File: config.mk
export PLATFORM = ihp-sg13g2
export DESIGN_NAME = mc_controller
export DESIGN_NICKNAME = d
export VERILOG_FILES = /design/src/rtl/mc_pkg.sv /design/src/rtl/mc_decode.sv /design/src/rtl/mc_controller.sv
export SDC_FILE = /design/constraint.sdc
export NUM_CORES = 1
export LEC_CHECK = 0
export BUFFER_PORTS_ARGS = -buffer_cell sg13g2_buf_2
export CORE_AREA = 18 18 81 84
export CTS_CLUSTER_SIZE = 5
export DETAILED_ROUTE_END_ITERATION = 8
export DIE_AREA = 0 0 99 102
export PLACE_DENSITY = 0.5
export SYNTH_ARGS = -nofsm -noshare
export SYNTH_HDL_FRONTEND = slang
export SYNTH_SLANG_ARGS = --single-unit
export TNS_END_PERCENT = 5
File: constraint.sdc
create_clock -name clk -period 1.2 [get_ports clk]
set_input_delay 0.06 -clock clk [delete_from_list [all_inputs] [get_ports clk]]
set_output_delay 0.06 -clock clk [all_outputs]
set_load 0.005 [all_outputs]
File: src/rtl/mc_pkg.sv
// Shared definitions for the MIPS-lite multi-cycle controller:
// opcode/funct constants, datapath select encodings, FSM state
// encodings and the one-hot instruction class used by decode and FSM.
package mc_pkg;

  // Opcode field values (instr[31:26])
  localparam logic [5:0] OP_RTYPE = 6'b000000;
  localparam logic [5:0] OP_ORI   = 6'b001101;
  localparam logic [5:0] OP_LUI   = 6'b001111;
  localparam logic [5:0] OP_LW    = 6'b100011;
  localparam logic [5:0] OP_SW    = 6'b101011;
  localparam logic [5:0] OP_BEQ   = 6'b000100;
  localparam logic [5:0] OP_JAL   = 6'b000011;

  // Funct field values for R-type (instr[5:0])
  localparam logic [5:0] FN_ADDU  = 6'b100001;
  localparam logic [5:0] FN_SUBU  = 6'b100011;
  localparam logic [5:0] FN_JR    = 6'b001000;

  // Next-PC source
  localparam logic [1:0] PCSEL_PC4 = 2'b00;
  localparam logic [1:0] PCSEL_BR  = 2'b01;
  localparam logic [1:0] PCSEL_J   = 2'b10;
  localparam logic [1:0] PCSEL_JR  = 2'b11;

  // Write-register select
  localparam logic [1:0] RD_RT = 2'b00;
  localparam logic [1:0] RD_RD = 2'b01;
  localparam logic [1:0] RD_RA = 2'b10;

  // GRF write-data select
  localparam logic [1:0] WD_ALU = 2'b00;
  localparam logic [1:0] WD_MDR = 2'b01;
  localparam logic [1:0] WD_PC  = 2'b10;

  // ALU operation
  localparam logic [2:0] ALU_ADD = 3'b000;
  localparam logic [2:0] ALU_SUB = 3'b001;
  localparam logic [2:0] ALU_OR  = 3'b010;

  // Immediate extension
  localparam logic [1:0] EXT_ZERO = 2'b00;
  localparam logic [1:0] EXT_SIGN = 2'b01;
  localparam logic [1:0] EXT_LUI  = 2'b10;

  // FSM state encodings (also exported on the debug state port)
  typedef enum logic [3:0] {
    S_FETCH  = 4'd0,
    S_DECODE = 4'd1,
    S_EXE    = 4'd2,
    S_ALUWB  = 4'd3,
    S_MEMADR = 4'd4,
    S_MEMRD  = 4'd5,
    S_MEMWR  = 4'd6,
    S_MEMWB  = 4'd7,
    S_BRANCH = 4'd8,
    S_HALT   = 4'd9
  } mc_state_e;

  // One-hot instruction class; exactly one field is set for any instr
  typedef struct packed {
    logic addu;
    logic subu;
    logic ori;
    logic lui;
    logic lw;
    logic sw;
    logic beq;
    logic jal;
    logic jr;
    logic illegal;
  } mc_class_t;

endpackage

File: src/rtl/mc_decode.sv
// Combinational instruction classifier: maps the IR contents to a
// one-hot instruction class. Anything not recognised is flagged illegal.
module mc_decode
  import mc_pkg::*;
(
  input  logic [31:0] instr_i,
  output mc_class_t   cls_o
);

  logic [5:0] op_s;
  logic [5:0] funct_s;
  logic       unused_s;

  assign op_s     = instr_i[31:26];
  assign funct_s  = instr_i[5:0];
  // Register/immediate fields are irrelevant to classification
  assign unused_s = ^instr_i[25:6];

  // Classify by opcode, and by funct for R-type
  always_comb begin
    cls_o = '0;
    case (op_s)
      OP_RTYPE: begin
        case (funct_s)
          FN_ADDU: cls_o.addu    = 1'b1;
          FN_SUBU: cls_o.subu    = 1'b1;
          FN_JR:   cls_o.jr      = 1'b1;
          default: cls_o.illegal = 1'b1;
        endcase
      end
      OP_ORI:  cls_o.ori     = 1'b1;
      OP_LUI:  cls_o.lui     = 1'b1;
      OP_LW:   cls_o.lw      = 1'b1;
      OP_SW:   cls_o.sw      = 1'b1;
      OP_BEQ:  cls_o.beq     = 1'b1;
      OP_JAL:  cls_o.jal     = 1'b1;
      default: cls_o.illegal = 1'b1;
    endcase
  end

endmodule

File: src/rtl/mc_controller.sv
// Multi-cycle control FSM for the MIPS-lite core. Sequences the shared
// PC/IR/GRF/ALU/DM datapath; all controls are decoded from the current
// state and the instruction class.
// Build option: define ILLEGAL_HALT_EN to trap undecodable instructions
// in a sticky HALT state (halted=1) instead of treating them as nops.
module mc_controller
  import mc_pkg::*;
#(
  parameter int STATE_W = 4
) (
  input  logic               clk,
  input  logic               reset,
  input  logic [31:0]        instr,
  input  logic               zero,
  output logic               PCWrite,
  output logic [1:0]         PCSel,
  output logic               IRWrite,
  output logic               RegWrite,
  output logic [1:0]         RegDst,
  output logic [1:0]         WDSel,
  output logic               ALUSrc,
  output logic [2:0]         ALUOp,
  output logic [1:0]         EXTOp,
  output logic               MemWrite,
  output logic [STATE_W-1:0] state,
  output logic               halted
);

  mc_state_e state_q;
  mc_state_e state_d;
  mc_class_t cls_s;

  logic pc_write_s;
  logic ir_write_s;
  logic reg_write_s;
  logic mem_write_s;
  logic halted_s;

  mc_decode u_decode (
    .instr_i (instr),
    .cls_o   (cls_s)
  );

  // State register; reset restarts at FETCH from anywhere
  always_ff @(posedge clk) begin
    if (reset) begin
      state_q <= S_FETCH;
    end else begin
      state_q <= state_d;
    end
  end

  // Next-state and per-state control decode
  always_comb begin
    state_d     = S_FETCH;
    pc_write_s  = 1'b0;
    ir_write_s  = 1'b0;
    reg_write_s = 1'b0;
    mem_write_s = 1'b0;
    halted_s    = 1'b0;
    PCSel       = PCSEL_PC4;
    RegDst      = RD_RT;
    WDSel       = WD_ALU;
    ALUSrc      = 1'b0;
    ALUOp       = ALU_ADD;
    EXTOp       = EXT_ZERO;
    case (state_q)
      S_FETCH: begin
        ir_write_s = 1'b1;
        pc_write_s = 1'b1;
        state_d    = S_DECODE;
      end
      S_DECODE: begin
        if (cls_s.jal) begin
          // Link and jump complete in one cycle; PC already holds PC+4
          reg_write_s = 1'b1;
          RegDst      = RD_RA;
          WDSel       = WD_PC;
          pc_write_s  = 1'b1;
          PCSel       = PCSEL_J;
          state_d     = S_FETCH;
        end else if (cls_s.jr) begin
          pc_write_s = 1'b1;
          PCSel      = PCSEL_JR;
          state_d    = S_FETCH;
        end else if (cls_s.beq) begin
          state_d = S_BRANCH;
        end else if (cls_s.lw || cls_s.sw) begin
          state_d = S_MEMADR;
        end else if (cls_s.addu || cls_s.subu || cls_s.ori || cls_s.lui) begin
          state_d = S_EXE;
        end else begin
`ifdef ILLEGAL_HALT_EN
          state_d = S_HALT;
`else
          state_d = S_FETCH;
`endif
        end
      end
      S_EXE: begin
        if (cls_s.subu) begin
          ALUOp = ALU_SUB;
        end else if (cls_s.ori) begin
          ALUOp  = ALU_OR;
          ALUSrc = 1'b1;
          EXTOp  = EXT_ZERO;
        end else if (cls_s.lui) begin
          // rs is $0 for lui, so OR with the shifted immediate yields it
          ALUOp  = ALU_OR;
          ALUSrc = 1'b1;
          EXTOp  = EXT_LUI;
        end else begin
          ALUOp = ALU_ADD;
        end
        state_d = S_ALUWB;
      end
      S_ALUWB: begin
        reg_write_s = 1'b1;
        WDSel       = WD_ALU;
        RegDst      = (cls_s.addu || cls_s.subu) ? RD_RD : RD_RT;
        state_d     = S_FETCH;
      end
      S_MEMADR: begin
        ALUOp   = ALU_ADD;
        ALUSrc  = 1'b1;
        EXTOp   = EXT_SIGN;
        state_d = cls_s.sw ? S_MEMWR : S_MEMRD;
      end
      S_MEMWR: begin
        mem_write_s = 1'b1;
        state_d     = S_FETCH;
      end
      S_MEMRD: begin
        state_d = S_MEMWB;
      end
      S_MEMWB: begin
        reg_write_s = 1'b1;
        RegDst      = RD_RT;
        WDSel       = WD_MDR;
        state_d     = S_FETCH;
      end
      S_BRANCH: begin
        ALUOp      = ALU_SUB;
        ALUSrc     = 1'b0;
        EXTOp      = EXT_SIGN;
        pc_write_s = zero;
        PCSel      = PCSEL_BR;
        state_d    = S_FETCH;
      end
`ifdef ILLEGAL_HALT_EN
      S_HALT: begin
        halted_s = 1'b1;
        state_d  = S_HALT;
      end
`endif
      default: begin
        state_d = S_FETCH;
      end
    endcase
  end

  // Write enables are suppressed for as long as reset is held
  always_comb begin
    if (reset) begin
      PCWrite  = 1'b0;
      IRWrite  = 1'b0;
      RegWrite = 1'b0;
      MemWrite = 1'b0;
    end else begin
      PCWrite  = pc_write_s;
      IRWrite  = ir_write_s;
      RegWrite = reg_write_s;
      MemWrite = mem_write_s;
    end
  end

  assign state  = STATE_W'(state_q);
  assign halted = halted_s;

endmodule

File: ihp-sg13g2_excerpts/config.mk
# From ihp-sg13g2/config.mk (excerpt)
# The design's config.mk overrides what is set with ?=.
export DONT_USE_CELLS += \
sg13g2_lgcp_1 \
sg13g2_sighold \
sg13g2_slgcp_1 \
sg13g2_dfrbp_2
export IO_PLACER_V ?= Metal2
export IO_PLACER_H ?= Metal3
export MIN_ROUTING_LAYER    ?= Metal2
export MAX_ROUTING_LAYER    ?= Metal5
File: ihp-sg13g2_excerpts/tech.lef
# From ihp-sg13g2/lef/sg13g2_tech.lef (excerpt)
LAYER Metal2
  TYPE ROUTING ;
  DIRECTION VERTICAL ;
  PITCH 0.48 ;
  WIDTH 0.20 ;
END Metal2
LAYER Metal3
  TYPE ROUTING ;
  DIRECTION HORIZONTAL ;
  PITCH 0.42 ;
  WIDTH 0.20 ;
END Metal3
LAYER Metal4
  TYPE ROUTING ;
  DIRECTION VERTICAL ;
  PITCH 0.48 ;
  WIDTH 0.20 ;
END Metal4
LAYER Metal5
  TYPE ROUTING ;
  DIRECTION HORIZONTAL ;
  PITCH 0.42 ;
  WIDTH 0.20 ;
END Metal5
# From ihp-sg13g2/lef/sg13g2_stdcell.lef (excerpt)
SITE CoreSite
  CLASS CORE ;
  SIZE 0.48 BY 3.78 ;
END CoreSite
File: ihp-sg13g2_excerpts/setRC.tcl
# From ihp-sg13g2/setRC.tcl (excerpt)
# kohm/um and pF/um, for estimates until the routed wires are extracted.
set_layer_rc -layer Metal2 -resistance 2.53519E-03 -capacitance 1.69121E-04
set_layer_rc -layer Metal3 -resistance 1.54329E-03 -capacitance 1.82832E-04
set_layer_rc -layer Metal4 -resistance 6.31424E-04 -capacitance 1.66454E-04
set_layer_rc -layer Metal5 -resistance 6.84051E-04 -capacitance 8.57431E-05
set_wire_rc -signal -resistance 2.07259E-03 -capacitance 1.73072E-04
set_wire_rc -clock -resistance 2.48603E-03 -capacitance 1.44812E-04
File: ihp-sg13g2_excerpts/cells.lib
/* An excerpt, not the whole library; the values are those that the flow read. Cells: for some kinds
   of gate, the type with the most total area after synthesis of run 1. It also covers part of the
   worst setup path after synthesis of run 1. Some of that path's arcs have their delay table, in
   full. Other cells, attributes and tables are omitted. */
/* ihp-sg13g2/lib/sg13g2_stdcell_typ_1p20V_25C.lib */
library (sg13g2_stdcell_typ_1p20V_25C) {
  delay_model : table_lookup;
  capacitive_load_unit (1,pf);
  leakage_power_unit : "1pW";
  time_unit : "1ns";
  voltage_unit : "1V";
  nom_temperature : 25;
  nom_voltage : 1.2;
  operating_conditions (sg13g2_stdcell_typ_1p20V_25C) {
    process : 1;
    temperature : 25;
    voltage : 1.2;
  }
  lu_table_template (TIMING_DELAY_7x7ds1) {
    variable_1 : input_net_transition;
    variable_2 : total_output_net_capacitance;
  }
  cell (sg13g2_dfrbpq_1) {
    area : 48.9888;
    cell_leakage_power : 510.516;
    pin (Q) {
      direction : "output";
      function : "IQ";
      timing () {
        related_pin : "CLK";
        timing_sense : non_unate;
        timing_type : rising_edge;
        cell_fall (TIMING_DELAY_7x7ds1) {
          index_1 ("0.0186, 0.0966, 0.174, 0.3294, 0.6408, 1.263, 2.5074");
          index_2 ("0.001, 0.0234, 0.039, 0.0648, 0.108, 0.18, 0.3");
          values ( \
            "0.154285, 0.209118, 0.243731, 0.300859, 0.396453, 0.555453, 0.820278", \
            "0.191894, 0.246853, 0.281603, 0.338701, 0.434144, 0.593605, 0.857955", \
            "0.217177, 0.272107, 0.306819, 0.363899, 0.459339, 0.618299, 0.883161", \
            "0.253708, 0.308658, 0.343414, 0.400468, 0.495945, 0.654813, 0.919667", \
            "0.304544, 0.359502, 0.394272, 0.451322, 0.546755, 0.705678, 0.97054", \
            "0.373717, 0.428682, 0.463415, 0.520528, 0.615938, 0.774976, 1.03977", \
            "0.460282, 0.51517, 0.549932, 0.607023, 0.702482, 0.861511, 1.12629" \
          );
        }
      }
    }
    pin (CLK) {
      direction : "input";
      capacitance : 0.00276968;
    }
    pin (D) {
      direction : "input";
      capacitance : 0.00141962;
    }
    pin (RESET_B) {
      direction : "input";
      capacitance : 0.00508666;
    }
    ff (IQ,IQN) {
      clear : "RESET_B'";
      clocked_on : "CLK";
      next_state : "D";
    }
  }
  cell (sg13g2_nand2_1) {
    area : 7.2576;
    cell_leakage_power : 81.2456;
    pin (Y) {
      direction : "output";
      function : "!(A*B)";
    }
    pin (A) {
      direction : "input";
      capacitance : 0.00288593;
    }
    pin (B) {
      direction : "input";
      capacitance : 0.00297812;
    }
  }
  cell (sg13g2_nor2b_1) {
    area : 9.072;
    pin (Y) {
      direction : "output";
      function : "!(A+!B_N)";
      timing () {
        related_pin : "B_N";
        timing_sense : positive_unate;
        timing_type : combinational;
        cell_rise (TIMING_DELAY_7x7ds1) {
          index_1 ("0.0186, 0.0966, 0.174, 0.3294, 0.6408, 1.263, 2.5074");
          index_2 ("0.001, 0.0234, 0.039, 0.0648, 0.108, 0.18, 0.3");
          values ( \
            "0.0718906, 0.203199, 0.292994, 0.441362, 0.689935, 1.10338, 1.79305", \
            "0.105429, 0.236985, 0.327056, 0.475574, 0.724119, 1.13847, 1.82787", \
            "0.126989, 0.258726, 0.348764, 0.49739, 0.746092, 1.15988, 1.85035", \
            "0.15766, 0.290193, 0.380441, 0.529099, 0.777586, 1.19165, 1.88131", \
            "0.199678, 0.335331, 0.425212, 0.574097, 0.822785, 1.23694, 1.92687", \
            "0.257633, 0.399417, 0.489182, 0.638048, 0.887326, 1.3009, 1.99071", \
            "0.33249, 0.488753, 0.578974, 0.728364, 0.977157, 1.39116, 2.08124" \
          );
        }
      }
    }
    pin (A) {
      direction : "input";
      capacitance : 0.00292348;
    }
    pin (B_N) {
      direction : "input";
      capacitance : 0.00226593;
    }
  }
  cell (sg13g2_nor4_1) {
    area : 10.8864;
    cell_leakage_power : 99.7618;
    pin (Y) {
      direction : "output";
      function : "!(A+B+C+D)";
    }
    pin (A) {
      direction : "input";
      capacitance : 0.00298675;
    }
    pin (B) {
      direction : "input";
      capacitance : 0.003003;
    }
    pin (C) {
      direction : "input";
      capacitance : 0.00297233;
    }
    pin (D) {
      direction : "input";
      capacitance : 0.00283259;
    }
  }
  cell (sg13g2_or2_1) {
    area : 9.072;
    pin (X) {
      direction : "output";
      function : "(A+B)";
      timing () {
        related_pin : "A";
        timing_sense : positive_unate;
        timing_type : combinational;
        cell_fall (TIMING_DELAY_7x7ds1) {
          index_1 ("0.0186, 0.0966, 0.174, 0.3294, 0.6408, 1.263, 2.5074");
          index_2 ("0.001, 0.0234, 0.039, 0.0648, 0.108, 0.18, 0.3");
          values ( \
            "0.0927283, 0.157376, 0.193404, 0.251186, 0.347438, 0.507274, 0.773598", \
            "0.122088, 0.187558, 0.223618, 0.281505, 0.377676, 0.537585, 0.803749", \
            "0.142595, 0.209748, 0.246085, 0.304107, 0.400403, 0.56034, 0.826462", \
            "0.172335, 0.242905, 0.279786, 0.338107, 0.434607, 0.594686, 0.861024", \
            "0.213307, 0.291009, 0.328787, 0.387454, 0.484162, 0.64445, 0.910705", \
            "0.26711, 0.357022, 0.396859, 0.456482, 0.553222, 0.713341, 0.979829", \
            "0.336375, 0.446058, 0.490839, 0.553883, 0.653295, 0.813734, 1.08136" \
          );
        }
      }
    }
    pin (A) {
      direction : "input";
      capacitance : 0.00246875;
    }
    pin (B) {
      direction : "input";
      capacitance : 0.00229712;
    }
  }
}
# Use of the excerpt's cells after synthesis of run 1
# synth_cells_by_type
cell_type	count	total_area_um2
dfrbpq_1	4	196.0
nor4_1	5	54.4
nand2_1	7	50.8
or2_1	4	36.3
nor2b_1	2	18.1
other types (19)	50	486.3
all cells	72	841.9

# Worst setup path after synthesis of run 1, arc by arc
# Ideal clock, no wire load.
# synth_path_start
kind	flip-flop to output port
launch_clock_arrival_ns	0.0000
# synth_path_arcs
cell_type	arc	edges	in_slew_ns	load_pF	cell_delay_ns	t_out_ns
dfrbpq_1	CLK -> Q	rise -> fall	0.0000	0.0298	0.2142	0.2142
or2_1	A -> X	fall -> fall	0.0976	0.0083	0.1436	0.3578
or3_1	B -> X	fall -> fall	0.0442	0.0122	0.1749	0.5327
o21ai_1	A1 -> Y	fall -> rise	0.0618	0.0023	0.0918	0.6245
nor2b_1	B_N -> Y	rise -> rise	0.0701	0.0050	0.1175	0.7420
# synth_path_end
arrival_ns	0.7420
required_time_ns	1.1400
setup_slack_ns	0.3980

==> summary.md, run 1 <==
| Metric | Value |
|---|---|
| Mapped cell area | 842 um2 |
| Flops & latches, synth | 4 |
| Worst Max-Slew Pin Slew | 245 ps |
| Max-slew violation count | 0 |
| Final setup fails | 0 |
| Final period util | 88.2% |
| Required time worst endpoint | 1140 ps |
| Antenna viol nets, final | 0 |
| Worst r2r src | state[3] |
| Top cells by area, synth | dfrbpq_1 23%, nor4_1 6.5%, nand2_1 6.0% |
| Leak | 176 nW |
| Number of global-route vias before repair | 579 |
| R2R cell count | 3 |
| F_max | 0.945 GHz |
| Max_slew headroom | 90.2% |
| Final hold viol count | 0 |
| Status | finished clean |
| HPWL Detailed | 2240 um |
| Cts bufs inserted | 3 |
| Clk pin slew, worst setup/hold paths | 30 ps |
| Synth area leader | dfrbpq_1 |
| Antenna Diode Count | 0 |
| CTS tree | done |
| Share of layout cells above drive strength 1 | 33.3% |
| Reg2reg end | state[3] |
| Die area | 10100 um2 |
| Clock Skew | 0.664 ps |
| R2R Setup Slk | 390 ps |
| Post-CTS Resized | 0 |
| Synth Warn # | 1 |
| Antenna violations before repair | 0 |
| Unrepaired setup endpoints after global routing | no |
| Syn-to-layout area delta | 41.4% |
| Grt ovf | 0 |
| Fin Setup TNS | 0 ps |
| WHS Endpoint | state[3] |
| RD Place Congestion | 0.509 |
| Io pins | 56 |
| Critical Path AT | 1000 ps |
| Max FFs per register | 4 |
| Sequential area share after synthesis | 23.3% |
| Seq. cell area | 196 um2 |
| Drc violations | 0 |
| Largest net degree at the start of global routing | 9 |
| Multi-input gate area | 568 um2 |
| Worst hold path class | primary input to flip-flop |
| Row cnt | 17 |
| Global-route wire length before repair | 3850 um |
| Via/cell ratio | 5.32 |
| Avg Inst Size Synth | 11.7 um2 |
| Max-fanout violation count | 0 |
| Tapcells | 0 |
| Post-Place Cells | 108 |
| Die Span X | 99 um |
| Routed len/inst | 23.1 um |
| Clock Sink Count | 4 |
| Starting DRT DRC Count | 37 |
| Gate Count Post-Synth | 72 |
| Total Routing Usage GR | 3.45% |
| Clock Latency Late Sink | 130 ps |
| Crit path launch | state[3] |
| Final cell count without fillers | 111 |
| Core Box Area | 4010 um2 |
| Routed vias | 591 |
| PD cells | 273 nW/um2 |
| WS Path Type | flip-flop to output port |
| Ys flop type | dfrbpq_1 |
| Worst hold stages | 3 |
| Routed WL | 2570 um |
| Top-count cell post-synth | nand2_1 |
| Die Ht | 102 um |
| Post-CTS setup repair buffer count | 0 |
| Max VDD drop | 0.959 mV |
| Nets@finish | 148 |
| Clk buf depth | 2 |
| H-tree level count | 1 |
| Drt pass-1 iters | 2 |
| CP max FO | 8 |
| Post-synthesis cell type count | 24 |
| Final min period | 1060 ps |
| Initial core utilization | 21.0% |
| Crit path launch type | flip-flop |
| Clk root buf | buf_2 |
| Hold-fix buffer count after cts | 0 |
| Yosys top cell area share | 23.3% |
| Hold path start | instr[30] |
| Layout fillers | 297 |
| Crit path capture type | output port |
| Max-Cap Viols | 0 |
| # port buffers | 33 |
==> cell usage in the layout, fill, tap and decap left out <==
cell      count
buf_2        36
o21ai_1       5
or4_1         3
nor2_1        4
a21oi_1       4
nand4_1       1
a21o_1        2
dfrbpq_1      4
nor3_1        5
and3_1        1
inv_1         5
and2_1        1
nor4_1        5
nand2_1       7
nand3_1       1
or3_1         2
nor2b_1       2
tielo         2
nor4_2        1
nand2b_1      4
tiehi         4
or2_1         4
xnor2_1       1
buf_1         4
and4_1        3
==> kinds of logic after synthesis <==
| kind of cell | Yosys count | share of synthesized area [%] |
|---|---|---|
| flip-flops | 4 | 23.3 |
| AO/OA/AOI/OAI | 11 | 12.7 |
| buffers and inverters | 10 | 7.54 |
| other | 2 | 1.72 |
| AND/OR/NAND/NOR | 44 | 53.0 |
| XOR/XNOR | 1 | 1.72 |
==> worst max-delay path, stage by stage, from the launching register on <==
cell and delay [ps]:
dfrbpq_1 240, or2_1 150, or3_1 180, o21ai_1 100
nor2b_1 110, buf_2 80
==> worst max-delay path by stage <==
| stage | to | slack [ps] | depth (start not counted) |
|---|---|---|---|
| finish | RegWrite | 140 | 5 |
| global route | RegWrite | 20 | 5 |
| CTS | PCWrite | 130 | 5 |
| detailed placement | ALUOp[0] | 220 | 6 |
| global placement | ALUOp[0] | 220 | 6 |
| floorplan | RegWrite | 400 | 4 |
==> where the power goes <==
part | switching, mW | internal (mW) | total (mW)
clock | 0.0309 | 0.0487 | 0.0797
combinational | 0.0322 | 0.0273 | 0.0595
sequential | 0.00198 | 0.184 | 0.186
total | 0.0651 | 0.260 | 0.325
==> metal layers <==
layer   wire (um)  GRT usage, %
Metal2       1410          9.12
Metal5          0             0
Metal3       1160          5.09
Metal4          0             0
==> metrics by stage <==
step	util (%)	hold WS [ps]	worst slack [ps]	power, mW	area [um2]
2_1_floorplan	-	145	398	0.213	871
3_3_place_gp	29.0	289	218	0.246	1160
3_5_place_dp	29.0	292	221	0.247	1160
4_1_cts	29.7	154	125	0.326	1190
5_1_grt	29.7	166	18.0	0.340	1190
6_report	29.7	158	142	0.325	1190
==> area by class of cell <==
| type | count | share of cell area [%] |
|---|---|---|
| multi-input cells | 56 | 47.7 |
| repair buffers | 37 | 27.6 |
| flip-flops and latches | 4 | 16.5 |
| tie cells | 6 | 3.66 |
| clock buffers | 3 | 2.29 |
| inverters | 5 | 2.29 |
Power figures use the tool's default switching activity.
==> run 2, diff against run 1 <==
--- a/config.mk
+++ b/config.mk
@@ -7,6 +7,7 @@
 export LEC_CHECK = 0
 export BUFFER_PORTS_ARGS = -buffer_cell sg13g2_buf_2
 export CORE_AREA = 18 18 81 84
+export CTS_BUF_LIST = sg13g2_buf_8
 export CTS_CLUSTER_SIZE = 5
 export DETAILED_ROUTE_END_ITERATION = 8
 export DIE_AREA = 0 0 99 102
==> run 2 against run 1 <==
  * Sequential share of layout area fell by 0.58 points
  * Clock skew increased by 0.87 ps
  * Count of clock-buffer cells in the layout unchanged
  * Non-clock buffer count is the same
  * Clock power grew to 2.9 times the previous value
  * Via count decreased by 1.2%
  * Highest routed layer is now Metal4
  * Sequential cell count unchanged
  * Setup slack gained 15 ps
  * First-iteration DRC count is 97% higher
  * Largest cell class unchanged
  * Critical path depth is the same
  * Final area grew 3.7%
==> summary.md, run 2 (synthesis results as in run 1) <==
| Metric | Value |
|---|---|
| Status | finished clean (unchanged) |
| Largest net degree at the start of global routing | 9 (unchanged) |
| Die area | 10100 um2 (unchanged) |
| Unrepaired setup endpoints after global routing | no (unchanged) |
| Max-Cap Viols | 0 (unchanged) |
| Worst hold stages | 3 (unchanged) |
| Antenna Diode Count | 0 (unchanged) |
| Max-fanout violation count | 0 (unchanged) |
| PD cells | 388 nW/um2 (was 273 nW/um2) |
| RD Place Congestion | 0.509 (unchanged) |
| Row cnt | 17 (unchanged) |
| Cts bufs inserted | 3 (unchanged) |
| Die Ht | 102 um (unchanged) |
| CP max FO | 8 (unchanged) |
| Max FFs per register | 4 (unchanged) |
| Final setup fails | 0 (unchanged) |
| Routed vias | 584 (was 591) |
| Drt pass-1 iters | 4 (was 2) |
| Initial core utilization | 21.0% (unchanged) |
| Final WS setup | 157 ps (was 142 ps) |
| Slowest CP cell | dfrbpq_1 (unchanged) |
| Hold-fix buffer count after cts | 0 (unchanged) |
| Crit path capture type | output port (unchanged) |
| Syn-to-layout area delta | 46.6% (was 41.4%) |
| Max-slew violation count | 0 (unchanged) |
| Routed len/inst | 23.4 um (was 23.1 um) |
| Clk pin slew, worst setup/hold paths | 20 ps (was 30 ps) |
| Commonest cells after routing, fill and taps aside | 33 x buf_2, 7 x nand2_1 (was 36 x buf_2, 7 x nand2_1) |
| Crit path launch type | flip-flop (unchanged) |
| Routed WL | 2600 um (was 2570 um) |
| Global-route wire length before repair | 3890 um (was 3850 um) |
| Leak | 176 nW (about the same) |
| Share of layout cells above drive strength 1 | 33.3% (unchanged) |
| Max VDD drop | 1.19 mV (was 0.959 mV) |
| Grt ovf | 0 (unchanged) |
| Final min period | 1040 ps (was 1060 ps) |
| Commonest non-fill, non-tap cell in the layout | buf_2 (unchanged) |
| Clock Sink Count | 4 (unchanged) |
| F_max | 0.958 GHz (was 0.945 GHz) |
| Starting DRT DRC Count | 73 (was 37) |
| Worst Max-Slew Pin Slew | 249 ps (was 245 ps) |
| Post-CTS Resized | 0 (unchanged) |
| Worst hold path class | primary input to flip-flop (unchanged) |
| H-tree level count | 1 (unchanged) |
| Final period util | 87.0% (was 88.2%) |
| Drc violations | 0 (unchanged) |
| Critical Path AT | 980 ps (was 1000 ps) |
| Crit path cell chain | or2_1, or3_1, o21ai_1, nor2b_1, buf_2 (unchanged) |
| Post-CTS setup repair buffer count | 0 (unchanged) |
| Via/cell ratio | 5.26 (was 5.32) |
| Clock Skew | 1.54 ps (was 0.664 ps) |
| HPWL Detailed | 2240 um (unchanged) |
| Max_slew headroom | 90.1% (was 90.2%) |
| Worst slack, placed | 221 ps (unchanged) |
| Clk root buf | buf_8 (was buf_2) |
| Number of global-route vias before repair | 579 (unchanged) |
| # port buffers | 33 (unchanged) |
| Clk buf depth | 2 (unchanged) |
| Layout fillers | 293 (was 297) |
| Critical Path Max Stage Delay | 240 ps (about the same) |
| Total Routing Usage GR | 3.55% (was 3.45%) |
| WS Path Type | flip-flop to output port (unchanged) |
| Finished Cell Area | 1230 um2 (was 1190 um2) |
| Antenna viol nets, final | 0 (unchanged) |
| Antenna violations before repair | 0 (unchanged) |
| Placed Instance Area | 1160 um2 (unchanged) |
| Tapcells | 0 (unchanged) |
| R2R cell count | 3 (unchanged) |
| Required time worst endpoint | 1140 ps (about the same) |
| Clock Latency Late Sink | 120 ps (was 130 ps) |
| Die Span X | 99 um (unchanged) |
| Core Box Area | 4010 um2 (unchanged) |
| Final hold viol count | 0 (unchanged) |
| Nets@finish | 148 (unchanged) |
| Fin Setup TNS | 0 ps (unchanged) |
| CTS tree | done (unchanged) |
| Io pins | 56 (unchanged) |
[run 2: cell types whose count changed in the layout (fill, tap and decap cells not counted)]
cell   change
buf_2      -3
buf_8      +3
[run 2: critical path, delay by kind of cell (launching register included)]
family          cells  cell delay [ps]
compound gates      1              100
buf+inv             1               80
flops               1              240
simple gates        3              440
[run 2: through the flow]
| stage | power (mW) | hold slack, ps | instances | utilization, % |
|---|---|---|---|---|
| final | 0.479 | 173 | 111 | 30.8 |
| after global routing | 0.498 | 185 | 111 | 30.8 |
| after detailed placement | 0.247 | 292 | 108 | 29.0 |
| after global placement | 0.246 | 289 | 108 | 29.0 |
| after floorplan | 0.213 | 145 | 76 | - |
| after CTS | 0.483 | 167 | 111 | 30.8 |
[run 2: area by class of cell]
type,instances,area [um2],share of cell area [%]
tie,6,43.5,3.53
multi-input combinational,56,568,46.0
timing repair buffer,37,328,26.6
sequential,4,196,15.9
clock buffer,3,70.8,5.74
inverter,5,27.2,2.21
[run 2: per-layer routing]
layer	up-vias	routed length, um	track usage, %
Metal5	-	0	0
Metal4	0	13	0
Metal3	4	1140	5.09
Metal2	250	1440	9.54
Metal1	330	-	-
[run 2: final timing paths]
kind	end	from	slack, ps
max reg2reg	state[3]	state[3]	380
min reg2reg	state[3]	state[0]	420
max	RegWrite	state[3]	160
min	state[3]	instr[30]	170
[run 2: where the power goes]
| group | switching [mW] | internal (mW) |
|---|---|---|
| Clock | 0.0505 | 0.183 |
| Combinational | 0.0321 | 0.0273 |
| Sequential | 0.00199 | 0.184 |
| Total | 0.0846 | 0.394 |
==> run 3, diff against run 2 <==
--- a/config.mk
+++ b/config.mk
@@ -11,7 +11,7 @@
 export CTS_CLUSTER_SIZE = 5
 export DETAILED_ROUTE_END_ITERATION = 8
 export DIE_AREA = 0 0 99 102
-export PLACE_DENSITY = 0.5
+export PLACE_DENSITY = 0.52
 export SYNTH_ARGS = -nofsm -noshare
 export SYNTH_HDL_FRONTEND = slang
 export SYNTH_SLANG_ARGS = --single-unit
==> constraint.sdc (replaced) <==
create_clock -name clk -period 0.85 [get_ports clk]
set_input_delay 0.0425 -clock clk [delete_from_list [all_inputs] [get_ports clk]]
set_output_delay 0.0425 -clock clk [all_outputs]
set_load 0.005 [all_outputs]
==> run 3 against run 2 <==
  * The run now ends with negative setup slack unresolved
  * Final area increased by 20%
  * Worst hold slack improved by 49 ps
  * Setup slack got worse by 220 ps
  * Largest cell class unchanged
  * Largest power group unchanged
==> summary.md, run 3 (synthesis results as in run 1) <==
| Metric | Value |
|---|---|
| Die Span X | 99 um (unchanged) |
| Worst Max-Slew Pin Slew | 233 ps (was 249 ps) |
| Final setup fails | 13 (was 0) |
| Grt ovf | 0 (unchanged) |
| Crit path capture type | output port (unchanged) |
| Max VDD drop | 2.97 mV (was 1.19 mV) |
| Clock Latency Late Sink | 120 ps (about the same) |
| Failing checks | negative setup slack |
| Largest net degree at the start of global routing | 7 (was 9) |
| Final WS setup | -60.5 ps (was 157 ps) |
| Number of global-route vias before repair | 744 (was 579) |
| NetSw | 0.119 mW (was 0.0846 mW) |
| Routed vias | 695 (was 584) |
| Required time worst endpoint | 810 ps (was 1140 ps) |
| HPWL Detailed | 2410 um (was 2240 um) |
| Layout fillers | 287 (was 293) |
| Leak | 163 nW (was 176 nW) |
| Global-route wire length before repair | 4400 um (was 3890 um) |
| Nets@finish | 171 (was 148) |
| Max-fanout violation count | 0 (unchanged) |
| Routed len/inst | 21.0 um (was 23.4 um) |
| Hold-fix buffer count after cts | 0 (unchanged) |
| Final min period | 911 ps |
| Clock Sink Count | 4 (unchanged) |
| H-tree level count | 1 (unchanged) |
| Commonest non-fill, non-tap cell in the layout | buf_2 (unchanged) |
| # port buffers | 33 (unchanged) |
| Share of layout cells above drive strength 1 | 41.8% (was 33.3%) |
| Final hold viol count | 0 (unchanged) |
| Die area | 10100 um2 (unchanged) |
| Core Box Area | 4010 um2 (unchanged) |
| Initial core utilization | 21.0% (unchanged) |
| Crit path launch type | flip-flop (unchanged) |
| Clk pin slew, worst setup/hold paths | 20 ps (about the same) |
| Syn-to-layout area delta | 76.1% (was 46.6%) |
| F_max | 1.10 GHz |
| Antenna violations before repair | 0 (unchanged) |
| WS Path Type | flip-flop to output port (unchanged) |
| Final period util | 107% |
| Clock power frac | 46.5% (was 48.7%) |
| Finished Cell Area | 1480 um2 (was 1230 um2) |
| CP max FO | 3 (was 8) |
| Logic pwr share | 15.2% (was 12.4%) |
| Seq. cell area | 201 um2 (was 196 um2) |
| Worst hold path class | primary input to flip-flop (unchanged) |
| Max FFs per register | 4 (unchanged) |
| Io pins | 56 (unchanged) |
| Multi-input gate area | 601 um2 (was 568 um2) |
| Row cnt | 17 (unchanged) |
| Via/cell ratio | 5.19 (was 5.26) |
| Seq pwr share | 38.3% (was 38.9%) |
| Drt pass-1 iters | 4 (unchanged) |
| Clock Skew | 0.216 ps (was 1.54 ps) |
| Max_slew headroom | 90.7% (was 90.1%) |
| Buf+Inv Stages, Crit Path | 1 (unchanged) |
| Status | finished with violations (was finished clean) |
| PD cells | 467 nW/um2 (was 388 nW/um2) |
| Tapcells | 0 (unchanged) |
| Cell family with most CP delay | simple AND/OR/NAND/NOR gates (unchanged) |
| Critical Path Max Stage Delay | 180 ps (was 240 ps) |
| Routed WL | 2810 um (was 2600 um) |
| Total Routing Usage GR | 3.92% (was 3.55%) |
| Drc violations | 0 (unchanged) |
| Antenna Diode Count | 0 (unchanged) |
| Placed Instance Area | 1300 um2 (was 1160 um2) |
| Unrepaired setup endpoints after global routing | yes (was no) |
| Cts bufs inserted | 3 (unchanged) |
| Crit path cell chain | or2_1, or3_1, a21o_1, a21oi_2, buf_2 (was or2_1, or3_1, o21ai_1, nor2b_1, buf_2) |
| Clk root buf | buf_8 (unchanged) |
| Commonest cells after routing, fill and taps aside | 38 x buf_2, 20 x buf_1, 6 x nand2_1 (was 33 x buf_2, 7 x nand2_1) |
| Max-Cap Viols | 0 (unchanged) |
| Critical Path AT | 870 ps (was 980 ps) |
| Starting DRT DRC Count | 53 (was 73) |
| Max-slew violation count | 0 (unchanged) |
| Slowest CP cell | dfrbpq_2 (was dfrbpq_1) |
| Antenna viol nets, final | 0 (unchanged) |
| Switch share | 17.1% (was 17.7%) |
| Power Internal | 0.574 mW (was 0.394 mW) |
| Clk buf depth | 2 (unchanged) |
| RD Place Congestion | 0.509 (about the same) |
| Die Ht | 102 um (unchanged) |
| Worst slack, placed | -47.7 ps (was 221 ps) |
| CTS tree | done (unchanged) |
==> run 3: cell count changes in the layout (fill, tap and decap cells not counted), sizes merged <==
| cell | before | now |
|---|---|---|
| buf | 40 | 63 |
==> run 3: layout make-up <==
cell class                      instances  area share [%]
Multi-Input combinational cell         56            40.5
Inverter                                5            1.96
Sequential cell                         4            13.6
Tie cell                                6            2.94
Clock buffer                            3            4.77
Timing Repair Buffer                   60            36.2
==> run 3: worst register-to-register path, stage by stage (launching register included) <==
cell and delay [ps]:
dfrbpq_2 180, or2_1 120, buf_1 70, buf_1 80, nor3_1 150, and3_1 170
==> run 3: stage by stage <==
| stage | setup TNS (ps) | utilization [%] | instances | power, mW | hold slack [ps] |
|---|---|---|---|---|---|
| 6_report | -358 | 37.0 | 134 | 0.692 | 222 |
| 5_1_grt | -1170 | 37.0 | 134 | 0.725 | 246 |
| 4_1_cts | -410 | 36.2 | 134 | 0.696 | 215 |
| 3_5_place_dp | -230 | 32.4 | 126 | 0.360 | 286 |
| 3_3_place_gp | -169 | 32.4 | 126 | 0.357 | 288 |
| 2_1_floorplan | 0 | - | 76 | 0.301 | 110 |
==> run 3: worst paths after layout <==
kind	cells after the start	slack (ps)	startpoint	endpoint
setup / recovery	5	-60	state[2]	PCWrite
hold reg to reg	2	410	state[1]	state[2]
setup reg to reg	5	-30	state[2]	state[3]
hold / removal	3	220	reset	state[3]
==> run 3: what timing repair did <==
item	4_1_cts	5_1_grt
endpoints found under the setup margin	12	15
resized for setup	10	8
setup buffers	5	0
pin swaps	9	4
==> run 3: routing by layer <==
metal   up-vias  wire (um)  track usage (%)
Metal5        -          0                0
Metal4        0         30                0
Metal3        9       1280             6.02
Metal2      310       1490             10.1
Metal1      376          -                -
==> run 3: power by group through the flow <==
stage	clock network (mW)	registers (mW)	logic, mW
global route	0.342	0.266	0.117
floorplan	0	0.264	0.0366
detailed placement	0	0.265	0.0944
finish	0.322	0.266	0.105
global placement	0	0.265	0.0917
CTS	0.328	0.266	0.102
